## config.mk

```make
export PLATFORM = asap7
export DESIGN_NAME = fpu_ss_result_arbiter
export DESIGN_NICKNAME = d
export VERILOG_FILES = /design/src/rtl/fpu_ss_result_arbiter.sv
export SDC_FILE = /design/constraint.sdc
export NUM_CORES = 2
export LEC_CHECK = 0
export ABC_AREA = 1
export BUFFER_PORTS_ARGS = -buffer_cell BUFx2_ASAP7_75t_R
export CAP_MARGIN = 40
export CORE_ASPECT_RATIO = 0.9
export CORE_MARGIN = 1
export CORE_UTILIZATION = 65
export CORNER = TC
export CTS_CLUSTER_DIAMETER = 20
export DETAILED_ROUTE_END_ITERATION = 10
export GPL_ROUTABILITY_DRIVEN = 0
export GPL_TIMING_DRIVEN = 0
export HOLD_SLACK_MARGIN = 6.0
export PLACE_DENSITY_LB_ADDON = 0.12
export SLEW_MARGIN = 10
export SYNTH_ARGS = -nofsm -noshare
export SYNTH_HDL_FRONTEND = slang
export SYNTH_SLANG_ARGS = --single-unit
```

## constraint.sdc

```tcl
# times in ps, capacitances in fF
create_clock -name clk_i -period 780 [get_ports clk_i]
set_input_delay 156 -clock clk_i [delete_from_list [all_inputs] [get_ports clk_i]]
set_output_delay 156 -clock clk_i [all_outputs]
set_load 5 [all_outputs]
```

## src/rtl/fpu_ss_result_arbiter.sv

```systemverilog
// fpu_ss_result_arbiter
// Merges write-back results from NUM_SRC producers onto one core-facing result
// channel. Each source owns a DEPTH-entry FIFO; heads are drained one per cycle
// with round-robin fairness. Queued entries can be cancelled by a commit-kill
// (id + core_id match) until they are presented to the core.
//
// Ports:
//   clk_i, rst_ni            clock, asynchronous active-low reset
//   src_valid_i/src_ready_o  per-source push handshake (ready = FIFO not full)
//   src_*_i                  per-source payload, source i at slice i
//   kill_valid_i/kill_*_i    commit-kill strobe with id and core to cancel
//   result_valid_o/ready_i   output handshake
//   result_*_o               granted entry fields (zero when not valid)
//   result_src_o             index of the granted source
//   busy_o                   any FIFO holds an entry
module fpu_ss_result_arbiter #(
    parameter int unsigned NUM_SRC       = 2,
    parameter int unsigned DEPTH         = 4,
    parameter int unsigned ID_WIDTH      = 4,
    parameter int unsigned DATA_WIDTH    = 32,
    parameter int unsigned CORE_ID_WIDTH = 32
) (
    input  logic                                   clk_i,
    input  logic                                   rst_ni,
    input  logic [NUM_SRC-1:0]                     src_valid_i,
    output logic [NUM_SRC-1:0]                     src_ready_o,
    input  logic [NUM_SRC*ID_WIDTH-1:0]            src_id_i,
    input  logic [NUM_SRC*DATA_WIDTH-1:0]          src_data_i,
    input  logic [NUM_SRC*5-1:0]                   src_rd_i,
    input  logic [NUM_SRC-1:0]                     src_we_i,
    input  logic [NUM_SRC*CORE_ID_WIDTH-1:0]       src_core_id_i,
    input  logic [NUM_SRC-1:0]                     src_exc_i,
    input  logic [NUM_SRC*6-1:0]                   src_exccode_i,
    input  logic                                   kill_valid_i,
    input  logic [ID_WIDTH-1:0]                    kill_id_i,
    input  logic [CORE_ID_WIDTH-1:0]               kill_core_id_i,
    output logic                                   result_valid_o,
    input  logic                                   result_ready_i,
    output logic [ID_WIDTH-1:0]                    result_id_o,
    output logic [DATA_WIDTH-1:0]                  result_data_o,
    output logic [4:0]                             result_rd_o,
    output logic                                   result_we_o,
    output logic [CORE_ID_WIDTH-1:0]               result_core_id_o,
    output logic                                   result_exc_o,
    output logic [5:0]                             result_exccode_o,
    output logic [((NUM_SRC > 1) ? $clog2(NUM_SRC) : 1)-1:0] result_src_o,
    output logic                                   busy_o
);

    localparam int unsigned SRC_W = (NUM_SRC > 1) ? $clog2(NUM_SRC) : 1;
    localparam int unsigned PTR_W = $clog2(DEPTH);
    localparam int unsigned CNT_W = PTR_W + 1;

    // FIFO storage, one row per source
    logic [ID_WIDTH-1:0]      id_q      [NUM_SRC][DEPTH];
    logic [DATA_WIDTH-1:0]    data_q    [NUM_SRC][DEPTH];
    logic [4:0]               rd_q      [NUM_SRC][DEPTH];
    logic                     we_q      [NUM_SRC][DEPTH];
    logic [CORE_ID_WIDTH-1:0] core_id_q [NUM_SRC][DEPTH];
    logic                     exc_q     [NUM_SRC][DEPTH];
    logic [5:0]               exccode_q [NUM_SRC][DEPTH];
    logic                     alive_q   [NUM_SRC][DEPTH];

    logic [PTR_W-1:0] wptr_q [NUM_SRC];
    logic [PTR_W-1:0] rptr_q [NUM_SRC];
    logic [CNT_W-1:0] cnt_q  [NUM_SRC];

    logic [SRC_W-1:0] rr_q;
    logic [SRC_W-1:0] grant_q;
    logic             lock_q;

    logic [NUM_SRC-1:0] head_alive;
    logic [NUM_SRC-1:0] drop;
    logic [NUM_SRC-1:0] push;
    logic [NUM_SRC-1:0] push_kill;
    logic [NUM_SRC-1:0] pop;
    logic [SRC_W-1:0]   rr_grant;
    logic               rr_found;
    logic [SRC_W-1:0]   idx_s;
    logic [SRC_W-1:0]   grant;
    logic               handshake;

    // Per-FIFO status: accept, occupancy, head liveness, push-time kill match
    always_comb begin
        head_alive  = '0;
        drop        = '0;
        push        = '0;
        push_kill   = '0;
        src_ready_o = '0;
        busy_o      = 1'b0;
        for (int i = 0; i < NUM_SRC; i++) begin
            src_ready_o[i] = (cnt_q[i] < CNT_W'(DEPTH));
            busy_o         = busy_o | (cnt_q[i] != '0);
            head_alive[i]  = (cnt_q[i] != '0) && alive_q[i][rptr_q[i]];
            // a dead head is never granted, so it can never be the presented entry
            drop[i]        = (cnt_q[i] != '0) && !alive_q[i][rptr_q[i]];
            push[i]        = src_valid_i[i] && src_ready_o[i];
            push_kill[i]   = kill_valid_i
                          && (src_id_i[i*ID_WIDTH +: ID_WIDTH] == kill_id_i)
                          && (src_core_id_i[i*CORE_ID_WIDTH +: CORE_ID_WIDTH] == kill_core_id_i);
        end
    end

    // Round-robin pick among alive heads; a stalled grant is held via lock_q
    always_comb begin
        rr_found = 1'b0;
        rr_grant = '0;
        idx_s    = '0;
        for (int k = 0; k < NUM_SRC; k++) begin
            idx_s = SRC_W'((32'(rr_q) + 32'(k)) % NUM_SRC);
            if (!rr_found && head_alive[idx_s]) begin
                rr_found = 1'b1;
                rr_grant = idx_s;
            end
        end
        grant          = lock_q ? grant_q : rr_grant;
        result_valid_o = lock_q | rr_found;
        handshake      = result_valid_o & result_ready_i;
        pop            = '0;
        if (handshake) begin
            pop[grant] = 1'b1;
        end
    end

    // Result fields from the granted head, zeroed when idle
    always_comb begin
        result_src_o     = '0;
        result_id_o      = '0;
        result_data_o    = '0;
        result_rd_o      = '0;
        result_we_o      = 1'b0;
        result_core_id_o = '0;
        result_exc_o     = 1'b0;
        result_exccode_o = '0;
        if (result_valid_o) begin
            result_src_o     = grant;
            result_id_o      = id_q[grant][rptr_q[grant]];
            result_data_o    = data_q[grant][rptr_q[grant]];
            result_rd_o      = rd_q[grant][rptr_q[grant]];
            result_we_o      = we_q[grant][rptr_q[grant]];
            result_core_id_o = core_id_q[grant][rptr_q[grant]];
            result_exc_o     = exc_q[grant][rptr_q[grant]];
            result_exccode_o = exccode_q[grant][rptr_q[grant]];
        end
    end

    // FIFO, kill, round-robin and lock state
    always_ff @(posedge clk_i or negedge rst_ni) begin
        if (!rst_ni) begin
            for (int i = 0; i < NUM_SRC; i++) begin
                wptr_q[i] <= '0;
                rptr_q[i] <= '0;
                cnt_q[i]  <= '0;
                for (int j = 0; j < DEPTH; j++) begin
                    id_q[i][j]      <= '0;
                    data_q[i][j]    <= '0;
                    rd_q[i][j]      <= '0;
                    we_q[i][j]      <= 1'b0;
                    core_id_q[i][j] <= '0;
                    exc_q[i][j]     <= 1'b0;
                    exccode_q[i][j] <= '0;
                    alive_q[i][j]   <= 1'b0;
                end
            end
            rr_q    <= '0;
            grant_q <= '0;
            lock_q  <= 1'b0;
        end else begin
            for (int i = 0; i < NUM_SRC; i++) begin
                // kill spares the entry currently on the result channel
                if (kill_valid_i) begin
                    for (int j = 0; j < DEPTH; j++) begin
                        if ((id_q[i][j] == kill_id_i) && (core_id_q[i][j] == kill_core_id_i)
                            && !(result_valid_o && (grant == SRC_W'(i))
                                 && (rptr_q[i] == PTR_W'(j)))) begin
                            alive_q[i][j] <= 1'b0;
                        end
                    end
                end
                // push is written last so it overrides a kill on the same slot
                if (push[i]) begin
                    id_q[i][wptr_q[i]]      <= src_id_i[i*ID_WIDTH +: ID_WIDTH];
                    data_q[i][wptr_q[i]]    <= src_data_i[i*DATA_WIDTH +: DATA_WIDTH];
                    rd_q[i][wptr_q[i]]      <= src_rd_i[i*5 +: 5];
                    we_q[i][wptr_q[i]]      <= src_we_i[i];
                    core_id_q[i][wptr_q[i]] <= src_core_id_i[i*CORE_ID_WIDTH +: CORE_ID_WIDTH];
                    exc_q[i][wptr_q[i]]     <= src_exc_i[i];
                    exccode_q[i][wptr_q[i]] <= src_exccode_i[i*6 +: 6];
                    alive_q[i][wptr_q[i]]   <= !push_kill[i];
                    wptr_q[i]               <= wptr_q[i] + 1'b1;
                end
                if (pop[i] || drop[i]) begin
                    rptr_q[i] <= rptr_q[i] + 1'b1;
                end
                if (push[i] && !(pop[i] || drop[i])) begin
                    cnt_q[i] <= cnt_q[i] + 1'b1;
                end else if (!push[i] && (pop[i] || drop[i])) begin
                    cnt_q[i] <= cnt_q[i] - 1'b1;
                end
            end
            lock_q  <= result_valid_o & ~result_ready_i;
            grant_q <= grant;
            if (handshake) begin
                rr_q <= (grant == SRC_W'(NUM_SRC - 1)) ? '0 : SRC_W'(grant + 1'b1);
            end
        end
    end

endmodule
```

==> summary by stage <==
GRT
The total congestion overflow is 0. The overall routing resource usage is 0.246. The number of global-route vias before repair was 43491. The largest net degree at the start of global routing is between 80 and 90. The first-pass GRT wire length is 30900 um.

Clock tree
After clock tree synthesis, the clock-pin slew on the worst setup and hold paths is between 15 and 20 ps. The number of clock sinks is about 670. The H-tree generated during clock tree synthesis spans 2 levels. The count of hold buffers inserted by post-cts repair is 0. Once the clock tree was built, the resizer swapped 0 gates to a different size. The number of buffers on the longest clock path is 3. The clock reaches the later pin of the worst-skew pair after about 110 ps. The number of buffers inserted by post-CTS setup repair is 0. In this run the clock root is driven by a BUFx8. The clock tree from TritonCTS is built. The TritonCTS buffer count is 38.

Synthesis
The synthesized instance count is 4639. The count of warnings emitted by yosys is 1. After synthesis, the cell types taking the most area are DFFASRHQNx1, NOR2x1, NAND2x1.

Of the total synthesized cell area, the portion taken by XOR and XNOR cells is 0.0380. The share of the synthesized area in compound gates (AO/OA/AOI/OAI) is 0.207. The commonest register cell after synthesis is DFFASRHQNx1. The synthesized netlist contains 37 unique library cells.

After synthesis, the share of flip-flops with an asynchronous set or reset is 1.00. The largest total area in the synthesized netlist belongs to DFFASRHQNx1. The simple logic cell fraction of the synthesized area is 0.290. Of the total synthesized cell area, the portion taken by full adders, half adders and majority gates is 0.000653. The share of synthesized area in the top cell type comes to 0.408. Summing every instance area after synthesis gives 625 sq um.

The cell with the most instances after synthesis is NOR2x1. In this run, synthesis produced a sequential element count of just under 700. The mean instance size in the synthesized netlist is 0.135 sq um. Ranked by instance count, the synthesized netlist is headed by NOR2x1, NAND2x1, DFFASRHQNx1.

The main combinational cell family by area after synthesis is simple AND/OR/NAND/NOR gates. For this run, the register share of the synthesized area comes to 0.408.

Die
The initial core utilization is 0.657. The die covers 1090 sq um. The count of pins on the block boundary is 290. In this run the horizontal extent of the chip is 34.7 um. The area of the core region is roughly 950 sq um.

From bottom edge to top edge, the die measures 31.4 um. In this run the core area contains 108 standard-cell rows.

Timing
Dividing the final minimum period by the clock period gives 0.916. The shortest clock period the worst path allows after layout is about 710 ps. Setup violations remaining at the end of the flow were counted as 0. The clock arrives with 12.7 ps of skew. Hold timing on the final database bottoms out at a slack of roughly 61 ps.

In this run the tightest slew margin relative to its limit is 0.288. The max-slew violation count is 0. Setup repair after global routing left no endpoint under its margin. Static timing analysis puts the maximum clock frequency at approximately 1.4 GHz. The final hold violation count is 0.

At the pin with the least slew margin, the transition time is 228 ps.

Worst setup path
At the worst endpoint, the arrival time is 558 ps. Traced cell by cell, the critical path runs through AND3x1 > INVx1 > OAI21x1 > NOR2x1 > AOI21x1 > NAND2x1 > NAND2x2 > BUFx3 > BUFx3 > NAND2x1 > NAND2x1 > AOI21x1 > BUFx2. On the worst path, the slowest cell contributes a delay of 75 ps.

On the critical path, the stage with the largest delay is an instance of DFFASRHQNx1. The critical path startpoint category is a flip-flop. The worst setup path is captured at a primary output. The worst path buffer plus inverter count is 4. The critical path class is reg -> out. Among the stages of the critical path, the cell type that occurs most often is NAND2x1. In this design, the largest share of critical-path delay is due to simple AND/OR/NAND/NOR gates. The worst-path maximum fanout is 10. The required arrival time at the worst endpoint is 624 ps.

Route
For this block, the initial DRC count from the detailed router was around 1700. The first detailed-routing pass took 4 iterations. In the routed design, unresolved DRC markers number 0. Once detail routing completed, the nets flagged for antenna violations numbered 0. Using the TritonRoute via totals, the vias-per-cell ratio works out to 8.82. The via total after detailed routing is 52328.

The M2 routed wirelength after detailed routing is 5580 um. The length of routed M4 wiring is approximately 6300 um. The overall routed net length is 23100 um. After detailed routing, the average wire length per cell comes to roughly 4 um.

In the detailed route, the total length drawn on M3 is 9610 um.

Layout
At the end of the flow the core is filled with cells to 0.738. The final-stage net count is 5845. The count of fill cells added during filler insertion is about 5200. In the final layout, the multi-input gates occupy 335 sq um. In the final layout, the share of cells above drive strength 1 is 0.158. The footprint of the flip-flops and latches is 255 sq um. The total inserted antenna cells is 0.

The area growth from synthesis to layout is 12.3%. The final instance count without filler cells is 5936.

Placed design
The number of I/O port buffers is 280. The wire-length estimate of the detail-placed layout is 17500 um. After detailed placement, the design holds a cell count of 5870.

Flow run
The tool flagged a number of max-cap violations equal to 0.

Outcome
The run finished with clean final reports.

Worst hold path
The type of the tightest min-delay check is in -> async.
-- logic make-up (layout without fill, tap and decap cells) --
kind of cell	Yosys count	count (layout)
other	1	673
and+or+nand+nor	2048	2048
DFF	673	673
AOI/OAI and AO/OA	1227	1227
buffers and inverters	540	894
adders and majority gates	2	2
xor gates and xnor gates	148	148
-- final cells by class --
type,instances,area share
Buffer,322,0.0365
Clock buffer,54,0.0200
Multi-Input combinational cell,3425,0.477
Sequential cell,673,0.363
Timing Repair Buffer,288,0.0342
Inverter,218,0.0137
Tap cell,271,0.0113
Tie cell,673,0.0419
Clock inverter,12,0.00228
-- through the flow --
step	setup WS, ps	instance area [sq um]	setup TNS, ps
6_report	65.6	702	0
5_1_grt	58.1	702	0
4_1_cts	78.9	702	0
3_5_place_dp	190	687	0
3_3_place_gp	-681	683	-395926
2_1_floorplan	252	655	0
-- final timing paths --
path	start	end	slack, ps	cells after the start
worst max-delay path	cnt_q[2]	result_core_id_o[12]	66	13
worst min-delay path	rst_ni	data_q[87]	61	1
worst max register to register	rptr_q[2]	cnt_q[5]	332	15
worst min register to register	cnt_q[3]	cnt_q[3]	68	1
max in group asynchronous	rst_ni	core_id_q[18]	371	5
min in group clk_i	cnt_q[3]	cnt_q[3]	68	1
-- sequential cells by signal, summed over array words and instances (netlist names) --
name and flops:
lock_q 1, core_id_q 256, alive_q 8, wptr_q 4
rptr_q 4, exccode_q 48, rr_q 1, grant_q 1
data_q 256, we_q 8, cnt_q 6, exc_q 8
rd_q 40, id_q 32
-- per-layer routing --
layer | up-vias | track usage | part of all wire
M4 | 1126 | 0.200 | 0.27
M2 | 27128 | 0.523 | 0.24
M6 | 18 | 0.0151 | 0.014
M7 | - | 0.00395 | 0.0021
M1 | 16388 | - | -
M3 | 7467 | 0.431 | 0.42
M5 | 201 | 0.0731 | 0.054
-- cell usage in the layout (no fill, tap or decap), types with 2 or more instances in the layout --
cell / synthesis / final
BUFx6f: 6 / 6
AND4x1: 62 / 62
AOI221x1: 2 / 2
BUFx8: 0 / 11
DFFASRHQNx1: 673 / 673
OAI22x1: 20 / 20
OR2x2: 4 / 4
TIEHIx1: 1 / 673
AO21x1: 659 / 659
XOR2x2: 146 / 146
AND3x1: 29 / 29
FAx1: 2 / 2
BUFx2: 218 / 502
NAND2x2: 2 / 2
BUFx10: 0 / 5
OAI21x1: 55 / 55
BUFx4f: 5 / 5
INVx5: 0 / 3
NOR2x1: 1088 / 1088
INVx3: 2 / 7
AO22x1: 30 / 30
NAND2x1: 808 / 808
BUFx16f: 0 / 34
BUFx5: 2 / 2
NAND3x1: 8 / 8
OR4x1: 19 / 19
OA21x2: 8 / 8
AND5x1: 7 / 7
OR3x1: 10 / 10
AOI21x1: 309 / 309
BUFx4: 7 / 7
BUFx24: 0 / 8
AND2x2: 7 / 7
INVx1: 214 / 214
INVx2: 2 / 2
AOI22x1: 87 / 87
BUFx3: 84 / 84
NOR3x1: 4 / 4
OA22x2: 49 / 49
AO221x1: 8 / 8
Power is not shown: default switching activity piles up to over one toggle a cycle in this logic, so the estimate is an artifact.
